## src/rtl/lcd_char_writer.sv

```systemverilog
// lcd_char_writer: HD44780-style 8-bit write-only LCD engine with power-up init and valid/ready byte writes
//   clk/rst                 1 kHz clock, synchronous active-high reset
//   wr_req/wr_rs/wr_data    write request, register select, byte (captured when wr_ready=1)
//   wr_ready/init_done      engine idle / init sequence completed (sticky)
//   lcd_e/lcd_rs/lcd_rw/lcd_data  registered LCD pins (lcd_rw tied to write)
module lcd_char_writer #(
   parameter int INIT_WAIT_CYC = 20,
   parameter int E_HIGH_CYC    = 1,
   parameter int CLR_WAIT_CYC  = 2
) (
   input  logic       clk,
   input  logic       rst,
   input  logic       wr_req,
   input  logic       wr_rs,
   input  logic [7:0] wr_data,
   output logic       wr_ready,
   output logic       init_done,
   output logic       lcd_e,
   output logic       lcd_rs,
   output logic       lcd_rw,
   output logic [7:0] lcd_data
);
   localparam int MAXP = (INIT_WAIT_CYC > E_HIGH_CYC) ?
                         ((INIT_WAIT_CYC > CLR_WAIT_CYC) ? INIT_WAIT_CYC : CLR_WAIT_CYC) :
                         ((E_HIGH_CYC > CLR_WAIT_CYC) ? E_HIGH_CYC : CLR_WAIT_CYC);
   localparam int CW = $clog2(MAXP + 1);
   localparam logic [CW-1:0] PW_LAST  = CW'(INIT_WAIT_CYC - 1);
   localparam logic [CW-1:0] EH_LAST  = CW'(E_HIGH_CYC - 1);
   localparam logic [CW-1:0] CLR_LAST = CW'(CLR_WAIT_CYC - 1);

   typedef enum logic [2:0] {PWR_WAIT, SETUP, E_HI, HOLD, WAIT, IDLE} state_t;

   state_t        state, state_n;
   logic [CW-1:0] cnt, cnt_n, wait_last;
   logic [1:0]    idx, idx_n;
   logic          done_n, e_n, rs_n;
   logic [7:0]    data_n;

   function automatic logic [7:0] init_cmd(input logic [1:0] i);
      return (i == 2'd0) ? 8'h38 : (i == 2'd1) ? 8'h0C : (i == 2'd2) ? 8'h06 : 8'h01;
   endfunction

   // clear/home need the long post-write wait; the byte on the bus is the one being written
   assign wait_last = (!lcd_rs && (lcd_data == 8'h01 || lcd_data == 8'h02)) ? CLR_LAST : '0;
   assign wr_ready  = (state == IDLE);
   assign lcd_rw    = 1'b0;

   always_comb begin
      state_n = state;
      cnt_n   = cnt;
      idx_n   = idx;
      done_n  = init_done;
      rs_n    = lcd_rs;
      data_n  = lcd_data;
      case (state)
         PWR_WAIT: begin
            if (cnt == PW_LAST) begin
               state_n = SETUP;
               cnt_n   = '0;
               rs_n    = 1'b0;
               data_n  = init_cmd(idx);
            end else cnt_n = cnt + 1'b1;
         end
         SETUP: state_n = E_HI;
         E_HI: begin
            if (cnt == EH_LAST) begin
               state_n = HOLD;
               cnt_n   = '0;
            end else cnt_n = cnt + 1'b1;
         end
         HOLD: state_n = WAIT;
         WAIT: begin
            if (cnt == wait_last) begin
               cnt_n = '0;
               if (init_done) state_n = IDLE;
               else if (idx == 2'd3) begin
                  state_n = IDLE;
                  done_n  = 1'b1;
               end else begin
                  state_n = SETUP;
                  idx_n   = idx + 2'd1;
                  rs_n    = 1'b0;
                  data_n  = init_cmd(idx + 2'd1);
               end
            end else cnt_n = cnt + 1'b1;
         end
         IDLE: begin
            if (wr_req) begin
               state_n = SETUP;
               rs_n    = wr_rs;
               data_n  = wr_data;
            end
         end
         default: state_n = PWR_WAIT;
      endcase
      e_n = (state_n == E_HI);
   end

   always_ff @(posedge clk) begin
      if (rst) begin
         state     <= PWR_WAIT;
         cnt       <= '0;
         idx       <= '0;
         init_done <= 1'b0;
         lcd_e     <= 1'b0;
         lcd_rs    <= 1'b0;
         lcd_data  <= 8'h00;
      end else begin
         state     <= state_n;
         cnt       <= cnt_n;
         idx       <= idx_n;
         init_done <= done_n;
         lcd_e     <= e_n;
         lcd_rs    <= rs_n;
         lcd_data  <= data_n;
      end
   end
endmodule

```

## config.mk

```make
export PLATFORM = ihp-sg13g2
export DESIGN_NAME = lcd_char_writer
export DESIGN_NICKNAME = d
export VERILOG_FILES = /design/src/rtl/lcd_char_writer.sv
export SDC_FILE = /design/constraint.sdc
export NUM_CORES = 1
export LEC_CHECK = 0
export BUFFER_PORTS_ARGS = -buffer_cell sg13g2_buf_2
export CAP_MARGIN = 25
export CORE_UTILIZATION = 55
export CTS_CLUSTER_SIZE = 8
export DETAILED_ROUTE_END_ITERATION = 16
export GPL_ROUTABILITY_DRIVEN = 1
export PLACE_DENSITY = 0.79
export SLEW_MARGIN = 20
export SYNTH_ARGS = -nofsm -noshare
export SYNTH_HDL_FRONTEND = slang
export SYNTH_SLANG_ARGS = --single-unit
```

## constraint.sdc

```tcl
create_clock -name clk -period 2.9 [get_ports clk]
set_clock_uncertainty 0.05 [all_clocks]
set_input_delay 0.29 -clock clk [delete_from_list [all_inputs] [get_ports clk]]
set_output_delay 0.29 -clock clk [all_outputs]
set_load 0.02 [all_outputs]
```

## ihp-sg13g2_excerpts/config.mk

```make
# Excerpt of ihp-sg13g2/config.mk
# A value set with ?= is a default, which the design's own settings replace.
export DONT_USE_CELLS += \
sg13g2_lgcp_1 \
sg13g2_sighold \
sg13g2_slgcp_1 \
sg13g2_dfrbp_2
export MIN_ROUTING_LAYER    ?= Metal2
export MAX_ROUTING_LAYER    ?= Metal5
```

## ihp-sg13g2_excerpts/tech.lef

```lef
# Excerpt of ihp-sg13g2/lef/sg13g2_tech.lef
LAYER Metal2
  TYPE ROUTING ;
  DIRECTION VERTICAL ;
  PITCH 0.48 ;
  WIDTH 0.20 ;
END Metal2
LAYER Metal3
  TYPE ROUTING ;
  DIRECTION HORIZONTAL ;
  PITCH 0.42 ;
  WIDTH 0.20 ;
END Metal3
LAYER Metal4
  TYPE ROUTING ;
  DIRECTION VERTICAL ;
  PITCH 0.48 ;
  WIDTH 0.20 ;
END Metal4
LAYER Metal5
  TYPE ROUTING ;
  DIRECTION HORIZONTAL ;
  PITCH 0.42 ;
  WIDTH 0.20 ;
END Metal5
# Excerpt of ihp-sg13g2/lef/sg13g2_stdcell.lef
SITE CoreSite
  CLASS CORE ;
  SIZE 0.48 BY 3.78 ;
END CoreSite
```

## ihp-sg13g2_excerpts/setRC.tcl

```tcl
# Excerpt of ihp-sg13g2/setRC.tcl
# kohm/um and pF/um, for estimates until the routed wires are extracted.
set_layer_rc -layer Metal2 -resistance 2.53519E-03 -capacitance 1.69121E-04
set_layer_rc -layer Metal3 -resistance 1.54329E-03 -capacitance 1.82832E-04
set_layer_rc -layer Metal4 -resistance 6.31424E-04 -capacitance 1.66454E-04
set_layer_rc -layer Metal5 -resistance 6.84051E-04 -capacitance 8.57431E-05
set_wire_rc -signal -resistance 2.07259E-03 -capacitance 1.73072E-04
set_wire_rc -clock -resistance 2.48603E-03 -capacitance 1.44812E-04
```

## ihp-sg13g2_excerpts/cells.lib

```liberty
/* Parts of the Liberty data used for synthesis and timing (excerpt, values as in the source).
   Cells: for some kinds of gate, the type with the most total area after synthesis of the first
   run. Some cells of the worst setup path after layout of the first run are included. Some of that
   path's arcs have their delay table, with only the index points near the path's slews and loads.
   Where several tables fit an arc's edges, the slowest sets its delay; tables that set no delay on
   this path are left out. Everything else is left out. */
/* ihp-sg13g2/lib/sg13g2_stdcell_typ_1p20V_25C.lib */
library (sg13g2_stdcell_typ_1p20V_25C) {
  delay_model : table_lookup;
  capacitive_load_unit (1,pf);
  leakage_power_unit : "1pW";
  time_unit : "1ns";
  voltage_unit : "1V";
  nom_temperature : 25;
  nom_voltage : 1.2;
  operating_conditions (sg13g2_stdcell_typ_1p20V_25C) {
    process : 1;
    temperature : 25;
    voltage : 1.2;
  }
  lu_table_template (TIMING_DELAY_7x7ds1) {
    variable_1 : input_net_transition;
    variable_2 : total_output_net_capacitance;
  }
  cell (sg13g2_and4_2) {
    area : 16.3296;
    pin (X) {
      direction : "output";
      function : "(A*B*C*D)";
      timing () {
        related_pin : "C";
        timing_sense : positive_unate;
        timing_type : combinational;
        cell_fall (TIMING_DELAY_7x7ds1) {
          index_1 ("0.0186, 0.0966");
          index_2 ("0.001, 0.0468");
          values ( \
            "0.0852265, 0.1525", \
            "0.126342, 0.194354" \
          );
        }
      }
    }
    pin (A) {
      direction : "input";
      capacitance : 0.00237367;
    }
    pin (B) {
      direction : "input";
      capacitance : 0.00249258;
    }
    pin (C) {
      direction : "input";
      capacitance : 0.00249039;
    }
    pin (D) {
      direction : "input";
      capacitance : 0.0024971;
    }
  }
  cell (sg13g2_dfrbpq_1) {
    area : 48.9888;
    cell_leakage_power : 510.516;
    pin (Q) {
      direction : "output";
      function : "IQ";
    }
    pin (CLK) {
      direction : "input";
      capacitance : 0.00276968;
    }
    pin (D) {
      direction : "input";
      capacitance : 0.00141962;
    }
    pin (RESET_B) {
      direction : "input";
      capacitance : 0.00508666;
    }
    ff (IQ,IQN) {
      clear : "RESET_B'";
      clocked_on : "CLK";
      next_state : "D";
    }
  }
  cell (sg13g2_mux2_1) {
    area : 18.144;
    cell_leakage_power : 246.339;
    pin (X) {
      direction : "output";
      function : "(!S*A0)+(S*A1)";
      timing () {
        related_pin : "S";
        timing_sense : negative_unate;
        timing_type : combinational;
        when : "(A0 * !A1)";
        cell_fall (TIMING_DELAY_7x7ds1) {
          index_1 ("0.0966, 0.174");
          index_2 ("0.001, 0.0234, 0.039");
          values ( \
            "0.171992, 0.237997, 0.274246", \
            "0.193266, 0.259153, 0.295551" \
          );
        }
      }
    }
    pin (A0) {
      direction : "input";
      capacitance : 0.00278055;
    }
    pin (A1) {
      direction : "input";
      capacitance : 0.00288461;
    }
    pin (S) {
      direction : "input";
      capacitance : 0.00505031;
    }
  }
  cell (sg13g2_nor2b_1) {
    area : 9.072;
    cell_leakage_power : 130.258;
    pin (Y) {
      direction : "output";
      function : "!(A+!B_N)";
    }
    pin (A) {
      direction : "input";
      capacitance : 0.00292348;
    }
    pin (B_N) {
      direction : "input";
      capacitance : 0.00226593;
    }
  }
  cell (sg13g2_nor3_2) {
    area : 16.3296;
    pin (Y) {
      direction : "output";
      function : "!(A+B+C)";
      timing () {
        related_pin : "B";
        timing_sense : negative_unate;
        timing_type : combinational;
        cell_rise (TIMING_DELAY_7x7ds1) {
          index_1 ("0.0186, 0.0966");
          index_2 ("0.001, 0.0468");
          values ( \
            "0.0646975, 0.269395", \
            "0.0892436, 0.298488" \
          );
        }
      }
    }
    pin (A) {
      direction : "input";
      capacitance : 0.00575969;
    }
    pin (B) {
      direction : "input";
      capacitance : 0.0057518;
    }
    pin (C) {
      direction : "input";
      capacitance : 0.00557185;
    }
  }
  cell (sg13g2_or4_1) {
    area : 14.5152;
    pin (X) {
      direction : "output";
      function : "(A+B+C+D)";
      timing () {
        related_pin : "A";
        timing_sense : positive_unate;
        timing_type : combinational;
        cell_fall (TIMING_DELAY_7x7ds1) {
          index_1 ("0.0186, 0.0966");
          index_2 ("0.001, 0.0234");
          values ( \
            "0.186325, 0.273292", \
            "0.21251, 0.299456" \
          );
        }
      }
    }
    pin (A) {
      direction : "input";
      capacitance : 0.00258785;
    }
    pin (B) {
      direction : "input";
      capacitance : 0.00249715;
    }
    pin (C) {
      direction : "input";
      capacitance : 0.00246439;
    }
    pin (D) {
      direction : "input";
      capacitance : 0.00238229;
    }
  }
}
```

Cells and area after synthesis of the first run, for the excerpt's cell types
{ "synth_cell_usage": {"columns": ["cell_type", "n", "area_um2"], "rows": [
  ["dfrbpq_1", 21, 1028.8],
  ["mux2_1", 11, 199.6],
  ["nor2b_1", 15, 136.1],
  ["and4_2", 1, 16.3],
  ["nor3_2", 1, 16.3],
  ["or4_1", 1, 14.5],
  ["types not in the excerpt (24)", 103, 963.3],
  ["all cells", 153, 2374.9]
]} }

Cell delays on the worst setup path of the routed design of the first run
Extracted parasitics: loads include the wires, and delays are computed at the effective capacitance, not at the whole load.
{ "layout_launch": {"path_type": "register to register", "launch_clk_at_ns": 0.2002} }
{ "layout_path_arcs": {"columns": ["cell_type", "pins", "edges", "wire_delay_in_ns", "input_slew_ns", "load_pF", "cell_delay_ns"], "rows": [
  ["dfrbpq_1", "CLK->Q", "rise->fall", 0.0000, 0.0649, 0.0140, 0.2084],
  ["or4_1", "A->X", "fall->fall", 0.0001, 0.0511, 0.0073, 0.2215],
  ["or3_2", "B->X", "fall->fall", 0.0001, 0.0537, 0.0181, 0.2091],
  ["and4_2", "C->X", "fall->fall", 0.0001, 0.0627, 0.0087, 0.1199],
  ["nor3_2", "B->Y", "fall->rise", 0.0001, 0.0318, 0.0327, 0.2107],
  ["buf_1", "A->X", "rise->rise", 0.0005, 0.2322, 0.0316, 0.2054],
  ["mux2_1", "S->X", "rise->fall", 0.0002, 0.1353, 0.0036, 0.1902]
]} }
{ "layout_capture": {"arrival_time_ns": 1.5665, "required_ns": 2.9496, "setup_slack_ns": 1.3831} }

==> run_results.csv, run 1 <==
group,metric,value,unit
run_status,outcome,"finished clean",
power_and_ir_drop,ir_drop,2830,uV
power_and_ir_drop,leakagePower,98.2,nW
worst_setup_path,critPathTopFamily,"simple AND/OR/NAND/NOR gates",
cts,cts_tree,"done",
timing,worst_slack,1.38,ns
synth,syn_avg_cell_area,15.5,um2
floorplanning,die_w,101,um
final_layout,drive_gt1_share,16.1,%
worst_setup_path,cp-end-kind,"register",
worst_setup_path,cp_max_fo,5,
synth,syn_area,2380,um2
place,dp_hpwl,3470,um
flow_run,cap_violations,0,
timing,setup_viol,0,
floorplanning,io_pins,25,
worst_setup_path,r2r_cells,6,
final_layout,syn_to_final_growth,17.1,%
final_layout,final_nets,216,
synth,synthSimpleGateAreaFrac,29.0,%
synth,synthTopCellsByArea,"dfrbpq_1 (43%), mux2_1 (8.4%), nor2b_1 (5.7%), nor2_1 (4.3%), a21oi_1 (3.4%)",
synth,synth_comb_area_leader,"simple AND/OR/NAND/NOR gates",
global_routing,grt_max_degree,9,
synth,ys_seq_area_share,43.3,%
floorplanning,die-area,10100,um2
cts,cts_root_buffer,"buf_2",
cts,cts_resized,0,
worst_setup_path,cp-start-kind,"register",
detailed_routing,final_antenna_net_count,0,
worst_setup_path,cp_slowest_stage_delay,0.22,ns
worst_setup_path,crit_type,"reg2reg",
timing,period_share,52.3,%
detailed_routing,wirelength,4300,um
worst_setup_path,cp_cell_sequence,"or4_1 -> or3_2 -> and4_2 -> nor3_2 -> buf_1 -> mux2_1",
synth,synthFlopType,"dfrbpq_1",
place,gp_congestion,0.512,
global_routing,antenna_found_initial,0,
power_and_ir_drop,internal_power,438,uW
cts,postCtsSetupRepairBufs,0,
timing,finalCriticalPeriod,1.52,ns
timing,max_freq,659,MHz
cts,cts_hold_buf,0,
synth,synthXorXnorAreaFrac,3.67,%
detailed_routing,vias_per_cell,5.63,
cts,clock_latency,0.21,ns
place,port_buffers,23,
power_and_ir_drop,power.density,188,nW/um2
detailed_routing,vias,1155,
cts,cts_made_buffers,5,
timing,worst_pin_slew,0.254,ns
floorplanning,die_h,101,um
worst_setup_path,cp.required,2.95,ns
global_routing,grt_pass1_wl,7250,um
synth,yosysWarnings,1,
worst_setup_path,crit_slowest_cell,"or4_1",
detailed_routing,first_pass_iters,4,
detailed_routing,drt-initial-drc-count,125,
synth,ys_ff_latch,21,
place,preCtsSetupSlack,1.40,ns
synth,synth_cells,153,
power_and_ir_drop,power_switching,83.2,uW
floorplanning,start_util,56.6,%
floorplanning,fp-row-count,17,
synth,yosys-mux-area-fraction,8.40,%
floorplanning,nWellTaps,0,
cts,max-clock-path-buffers,2,
power_and_ir_drop,swShare,16.0,%
worst_setup_path,cp.depth,6,
timing,rsz0062_at_grt,"no",
synth,yosys.area.top_type,"dfrbpq_1",
global_routing,grt_usage,6.76,%
global_routing,grt-ovfl-total,0,
hold_path,min_path_cells,3,
cts,htree_levels,2,
worst_setup_path,arrival,1.57,ns
power_and_ir_drop,clkPwrFrac,19.8,%
timing,slew_headroom,89.9,%
hold_path,holdCritPathClass,"in2reg",
final_layout,diodes,0,
synth,synth_compound_area_share,10.2,%
timing,setup_tns,0,ns
detailed_routing,drc,0,
power_and_ir_drop,p_comb_share,4.7,%
global_routing,grt_pass1_vias,1246,
timing,drv_fanout,0,
floorplanning,core,4190,um2
detailed_routing,routedWlPerCell,21.0,um
timing,timing_hold_violations_final,0,
power_and_ir_drop,sequentialPowerShare,75.5,%
cts,clk_pin_slew,0.07,ns
worst_setup_path,path_buf_inv,1,
synth,synth_top_area_share,43.3,%
timing,slew_viol_final,0,
synth,yosysUniqueCellTypes,30,
cts,cts.sinks,21,
## state kept, by name, indices dropped and copies added (netlist names)
signal / flops
state: 3
cnt: 5
lcd_rs: 1
idx: 2
lcd_e: 1
init_done: 1
lcd_data: 8
## stage by stage
step	utilization [%]	std cells	cell area [um2]	hold slack (ns)	power [mW]
floorplan	-	173	2520	0.255	0.416
global placement	64.8	197	2720	0.273	0.425
detailed placement	64.8	197	2720	0.285	0.425
CTS	66.3	205	2780	0.271	0.525
global route	66.3	205	2780	0.264	0.541
finish	66.3	205	2780	0.282	0.522
## Yosys cell counts, types with 2 or more instances
library cell	instances
dfrbpq_1	21
a221oi_1	2
a21o_1	2
nor3_1	7
xnor2_1	4
xor2_1	2
nor4_1	2
buf_1	9
or3_1	2
nor2_1	14
nand2_1	9
o21ai_1	8
inv_1	5
nor2b_1	15
nand2b_1	6
and2_1	8
nand3b_1	2
a22oi_1	3
mux2_1	11
a21oi_1	9
nand3_1	2
or3_2	2
## power by group through the flow
stage / Sequential (mW) / Clock [mW] / Combinational, mW
after floorplan: 0.401 / 0 / 0.0152
after global placement: 0.401 / 0 / 0.0233
after detailed placement: 0.401 / 0 / 0.0237
after CTS: 0.393 / 0.108 / 0.0238
after global routing: 0.393 / 0.120 / 0.0281
final: 0.394 / 0.103 / 0.0244
## tightest hold or removal path, cell delays in order
cell and delay [ns]:
buf_2 0.08, nor2b_1 0.04, mux2_1 0.11
## path summary, 6_finish.rpt
| path | slack [ns] | endpoint | start |
|---|---|---|---|
| max | 1.38 | lcd_data[2] | lcd_data[7] |
| min | 0.28 | lcd_data[3] | rst |
| max reg2reg | 1.38 | lcd_data[2] | lcd_data[7] |
| min reg2reg | 0.30 | cnt[1] | cnt[1] |
## cell type report
cell class	count	area, um2
fill	222	1410
timing repair buffer	34	288
clock inverter	3	16.3
clock buffer	5	45.4
tie	22	160
sequential	21	1030
inverter	5	27.2
multi-input combinational	115	1220
## cell usage in the layout (no fill, tap or decap)
cell      instances
nand3_1           2
xor2_1            2
inv_1             8
o21ai_1           8
a22oi_1           3
nor3_1            7
tiehi            21
tielo             1
and2_1            8
nor3_2            1
a21oi_1           9
mux2_1           11
xnor2_1           4
dfrbpq_1         21
nor4_1            2
and4_1            1
a221oi_1          2
nor2_1           14
or3_1             2
nor2b_1          15
nand3b_1          2
nand2b_1          6
a21o_1            2
or4_1             1
and4_2            1
nor2b_2           1
buf_2            28
or3_2             2
buf_1            11
nand2_1           9
## cell families (layout without fill, tap and decap cells)
kind of cell | Yosys count | after routing
buffers and inverters | 15 | 47
muxes | 11 | 11
and+or+nand+nor | 74 | 74
xor gates and xnor gates | 6 | 6
DFF | 21 | 21
AOI/OAI and AO/OA | 24 | 24
other | 2 | 22
## layer usage
layer   vias to the layer above  GRT usage (%)  wire length (um)
Metal4                        0          0.548               254
Metal2                      499           17.3              2230
Metal1                      615              -                 -
Metal3                       41           10.1              1820
Metal5                        -              0                 0
Power figures use the tool's default switching activity.
==> run 2, diff against run 1 <==
- clock period: 2.9 -> 1.5 ns (I/O delays scaled with it)
==> run 2 against run 1 <==
Flip-flop and latch count unchanged; total power increased by 92%; global-route usage is essentially flat; first-iteration DRC count decreased by 4.8%; critical path depth did not move; highest routed layer unchanged; maximum frequency increased by 8.4%; largest cell class unchanged.
==> run_results.csv, run 2 (synthesis gave the netlist of run 1 again) <==
group,metric,value,unit
power_and_ir_drop,power.density,359,nW/um2
worst_setup_path,cp.required,1.54,ns
cts,clock_latency,0.20,ns
worst_setup_path,arrival,1.44,ns
timing,timing_hold_violations_final,0,
timing,setup_tns,0,ns
power_and_ir_drop,swShare,15.5,%
cts,cts_root_buffer,"buf_2",
detailed_routing,vias_per_cell,5.57,
cts,clk_pin_slew,0.07,ns
timing,hold_ws,0.140,ns
worst_setup_path,cp-end-kind,"register",
final_layout,layout_common_cells,"buf_2 (28), dfrbpq_1 (21), tiehi (21)",
worst_setup_path,crit_slowest_cell,"or4_1",
final_layout,drive_gt1_share,15.9,%
detailed_routing,vias,1154,
global_routing,antenna_found_initial,0,
place,gp_congestion,0.503,
timing,period_share,93.3,%
worst_setup_path,path_buf_inv,1,
worst_setup_path,critPathTopFamily,"simple AND/OR/NAND/NOR gates",
power_and_ir_drop,sequentialPowerShare,75.9,%
cts,postCtsSetupRepairBufs,0,
place,preCtsSetupSlack,0.134,ns
cts,cts_hold_buf,0,
timing,slew_viol_final,0,
hold_path,holdCritPathClass,"in2reg",
power_and_ir_drop,clkPwrFrac,19.4,%
floorplanning,die_w,101,um
worst_setup_path,cp-start-kind,"register",
detailed_routing,first_pass_iters,4,
timing,setup_viol,0,
final_layout,mostFrequentLayoutCell,"buf_2",
worst_setup_path,ff2ff_setup_slack,0.10,ns
floorplanning,core,4190,um2
global_routing,grt_max_degree,9,
global_routing,grt_pass1_vias,1212,
floorplanning,fp-row-count,17,
floorplanning,die_h,101,um
floorplanning,nWellTaps,0,
power_and_ir_drop,p_total,1.00,mW
final_layout,largest-register,"lcd_data",
run_status,outcome,"finished clean",
worst_setup_path,cp_max_fo,5,
timing,finalCriticalPeriod,1.40,ns
cts,cts_tree,"done",
timing,drv_fanout,0,
final_layout,multiInputGateArea,1220,um2
power_and_ir_drop,ir_drop,2770,uV
place,dp_hpwl,3500,um
cts,cts_resized,0,
power_and_ir_drop,p_comb_share,4.6,%
power_and_ir_drop,power_switching,155,uW
final_layout,reg.largest.list,"lcd_data (8), cnt (5), state (3)",
cts,cts_made_buffers,5,
global_routing,grt_usage,6.74,%
detailed_routing,drt-initial-drc-count,119,
detailed_routing,routedWlPerCell,21.1,um
floorplanning,start_util,56.6,%
worst_setup_path,crit_type,"reg2reg",
cts,max-clock-path-buffers,2,
timing,slew_headroom,89.0,%
power_and_ir_drop,leakagePower,95.2,nW
worst_setup_path,cp_cell_sequence,"or4_1 -> or3_2 -> and4_2 -> nor3_2 -> buf_1 -> mux2_1",
final_layout,syn_to_final_growth,17.7,%
timing,worst_pin_slew,0.275,ns
final_layout,diodes,0,
floorplanning,die-area,10100,um2
cts,htree_levels,2,
timing,worst_slack,0.100,ns
worst_setup_path,cp_slowest_stage_delay,0.22,ns
global_routing,grt_pass1_wl,7320,um
flow_run,cap_violations,0,
global_routing,grt-ovfl-total,0,
final_layout,seqCellArea,1030,um2
detailed_routing,wirelength,4360,um
timing,max_freq,714,MHz
timing,rsz0062_at_grt,"no",
detailed_routing,final_antenna_net_count,0,
detailed_routing,drc,0,
floorplanning,io_pins,25,
cts,cts.sinks,21,
place,port_buffers,23,
final_layout,num-fill-cells,229,
final_layout,final_nets,218,
power_and_ir_drop,internal_power,848,uW
final_layout,largest_register_ffs,8,
==> run 2: area by class of cell <==
class                   count  area share (%)
clock buffers               5            1.62
flip-flops and latches     21            36.8
multi-input cells         115            43.5
clock inverters             3           0.584
inverters                   5           0.973
tie cells                  22            5.71
repair buffers             36            10.8
==> run 2: power groups by stage <==
| stage | Combinational [mW] | Clock [mW] | Sequential [mW] |
|---|---|---|---|
| after floorplan | 0.0293 | 0 | 0.775 |
| after global placement | 0.0446 | 0 | 0.776 |
| after detailed placement | 0.0448 | 0 | 0.776 |
| after CTS | 0.0449 | 0.201 | 0.761 |
| after global routing | 0.0538 | 0.223 | 0.760 |
| final | 0.0463 | 0.195 | 0.762 |
==> run 2: worst paths after layout <==
path               start          end  depth (start not counted)
max reg2reg  lcd_data[4]  lcd_data[3]                          6
min reg2reg    init_done    init_done                          2
max          lcd_data[4]  lcd_data[3]                          6
min                  rst       lcd_rs                          3
==> run 2: through the flow <==
stage / util [%] / area (um2) / std cells
after global placement: 65.2 / 2730 / 199
after detailed placement: 65.2 / 2730 / 199
after global routing: 66.7 / 2800 / 207
after floorplan: - / 2520 / 173
after CTS: 66.7 / 2800 / 207
final: 66.7 / 2800 / 207
==> run 2: worst register-to-register path, stage delays in order, from the launching register on <==
cell and delay, ns:
dfrbpq_1 0.20, or4_1 0.22, or3_2 0.21, and4_2 0.12
nor3_2 0.10, buf_1 0.18, mux2_1 0.21
==> run 2: routing by layer <==
layer   wire length [um]  global-route usage, %  vias up
Metal1                 -                      -      616
Metal2              2290                   17.8      495
Metal3              1830                   9.98       43
Metal4               236                  0.149        0
Metal5                 0                      0        -
==> run 3, diff against run 2 <==
- CORE_UTILIZATION: 55 -> 51
- PLACE_DENSITY: 0.79 -> 0.77
- clock period: 1.5 -> 1.2 ns (I/O delays scaled with it)
==> run 3 against run 2 <==
Sequential share of layout area decreased by 2.8 points; critical path depth rose by 1; hold slack got worse by 0.016 ns; highest routed layer unchanged; final area is 9.1% higher; the flow now finishes with violations (setup timing); largest cell class unchanged; largest power group unchanged.
==> run_results.csv, run 3 (synthesis gave the netlist of run 1 again) <==
group,metric,value,unit
final_layout,largest_register_ffs,8,
worst_setup_path,cp_cell_sequence,"or4_1 -> or3_2 -> buf_1 -> nor3_1 -> nor3_2 -> buf_8 -> mux2_1",
worst_setup_path,r2r-start,"lcd_data[4]",
detailed_routing,final_antenna_net_count,0,
floorplanning,fp-row-count,17,
final_layout,drive_gt1_share,20.5,%
floorplanning,io_pins,25,
final_layout,layout.cells.non_filler,234,
worst_setup_path,crit_slowest_cell,"or4_1",
power_and_ir_drop,ir_drop,3420,uV
place,port_buffers,23,
detailed_routing,drc,0,
global_routing,grt_usage,6.60,%
floorplanning,nWellTaps,0,
timing,timing_hold_violations_final,0,
cts,cts_tree,"done",
worst_setup_path,r2r_cells,7,
floorplanning,start_util,54.6,%
floorplanning,die-area,10700,um2
power_and_ir_drop,p_comb_share,5.6,%
global_routing,grt-ovfl-total,0,
hold_path,min_path_cells,3,
timing,worst_pin_slew,0.205,ns
worst_setup_path,cp-start-kind,"register",
cts,cts.sinks,21,
final_layout,largest-register,"lcd_data",
timing,slew_viol_final,0,
hold_path,holdCritPathClass,"in2reg",
worst_setup_path,cp_max_fo,7,
final_layout,reg.largest.list,"lcd_data (8), cnt (5), state (3)",
power_and_ir_drop,internal_power,1.07,mW
power_and_ir_drop,clkPwrFrac,19.0,%
timing,setup_tns,-0.726,ns
place,dp_hpwl,3730,um
worst_setup_path,cp.depth,7,
worst_setup_path,cp_slowest_stage_delay,0.21,ns
worst_setup_path,arrival,1.32,ns
final_layout,final_nets,245,
timing,slew_headroom,91.8,%
worst_setup_path,r2r_end,"lcd_data[4]",
place,dp_cells,223,
power_and_ir_drop,leakagePower,95.6,nW
timing,period_share,107,%
timing,setup_viol,14,
global_routing,grt_pass1_vias,1286,
cts,clk_pin_slew,0.06,ns
global_routing,antenna_found_initial,0,
detailed_routing,vias_per_cell,5.43,
worst_setup_path,cp.required,1.24,ns
floorplanning,die_h,103,um
global_routing,grt_pass1_wl,7780,um
cts,clock_latency,0.20,ns
detailed_routing,wl_metal2,2600,um
timing,finalCriticalPeriod,1.28,ns
worst_setup_path,crit_type,"reg2reg",
worst_setup_path,critPathTopFamily,"simple AND/OR/NAND/NOR gates",
flow_run,cap_violations,0,
power_and_ir_drop,power_switching,196,uW
power_and_ir_drop,swShare,15.5,%
timing,rsz0062_at_grt,"yes",
floorplanning,die_w,103,um
global_routing,grt_max_degree,9,
cts,cts_made_buffers,5,
worst_setup_path,ff2ff_setup_slack,-0.08,ns
timing,max_freq,779,MHz
hold_path,hold_end,"lcd_data[6]",
cts,cts_hold_buf,0,
detailed_routing,wl_metal4,179,um
run_status,failed_checks,"setup timing",
detailed_routing,drt-initial-drc-count,88,
power_and_ir_drop,power.density,414,nW/um2
final_layout,num-fill-cells,218,
detailed_routing,vias,1271,
detailed_routing,routed-wl-metal3,1930,um
place,gp_congestion,0.527,
timing,drv_fanout,0,
worst_setup_path,cp-end-kind,"register",
cts,cts_root_buffer,"buf_2",
cts,htree_levels,2,
run_status,outcome,"finished, violations left",
power_and_ir_drop,p_total,1.26,mW
detailed_routing,wirelength,4720,um
detailed_routing,routedWlPerCell,20.2,um
power_and_ir_drop,sequentialPowerShare,75.4,%
detailed_routing,first_pass_iters,4,
final_layout,diodes,0,
cts,max-clock-path-buffers,2,
final_layout,layout_common_cells,"buf_2 (34), buf_1 (33), tiehi (21)",
final_layout,syn_to_final_growth,28.5,%
timing,worst_slack,-0.0836,ns
final_layout,mostFrequentLayoutCell,"buf_2",
worst_setup_path,path_buf_inv,2,
floorplanning,core,4350,um2
hold_path,min_from,"wr_data[6]",
==> run 3: worst max-delay path by stage <==
stage | startpoint | to | slack [ns]
after global placement | lcd_data[7] | lcd_data[7] | -0.05
after CTS | lcd_data[6] | lcd_data[4] | -0.08
after floorplan | lcd_data[7] | lcd_data[3] | -0.05
final | lcd_data[4] | lcd_data[4] | -0.08
after global routing | lcd_data[6] | lcd_data[4] | -0.15
after detailed placement | lcd_data[7] | lcd_data[4] | -0.08
==> run 3: power by group through the flow <==
| stage | registers, mW | logic (mW) | clock network, mW |
|---|---|---|---|
| 6_report | 0.951 | 0.0712 | 0.240 |
| 5_1_grt | 0.949 | 0.0804 | 0.279 |
| 4_1_cts | 0.950 | 0.0675 | 0.251 |
| 3_5_place_dp | 0.968 | 0.0661 | 0 |
| 3_3_place_gp | 0.968 | 0.0639 | 0 |
| 2_1_floorplan | 0.969 | 0.0367 | 0 |
==> run 3: metrics by stage <==
stage	hold slack [ns]	cell area (um2)	setup WS, ns	utilization (%)
global route	0.109	3050	-0.152	70.2
floorplan	0.240	2530	-0.0485	-
detailed placement	0.263	2930	-0.0780	67.5
CTS	0.114	3010	-0.0838	69.2
global placement	0.262	2930	-0.0494	67.5
finish	0.125	3050	-0.0836	70.2
==> run 3: what timing repair did <==
action                                  in CTS  in global routing
resized for setup                            1                  8
pin swaps                                    6                  9
setup buffers                                1                  3
cloned                                       0                  0
endpoints found under the setup margin      14                 20
==> run 3: layout make-up <==
type	instances	area, um2	area share (%)
tie cells	22	160	5.23
multi-input cells	115	1240	40.6
flip-flops and latches	21	1040	34.0
inverters	5	27.2	0.892
repair buffers	63	526	17.2
clock buffers	5	45.4	1.49
clock inverters	3	16.3	0.535
==> run 3: metal layers <==
layer	up-vias	track usage, %	share of wire, %
Metal1	674	-	-
Metal4	0	0	3.8
Metal5	-	0	0
Metal3	44	9.81	41
Metal2	553	17.6	55
==> run 3: worst register-to-register path: stages, from the launching register on <==
cell	delay [ns]
dfrbpq_2	0.20
or4_1	0.21
or3_2	0.21
buf_1	0.08
nor3_1	0.13
nor3_2	0.07
buf_8	0.09
mux2_1	0.13
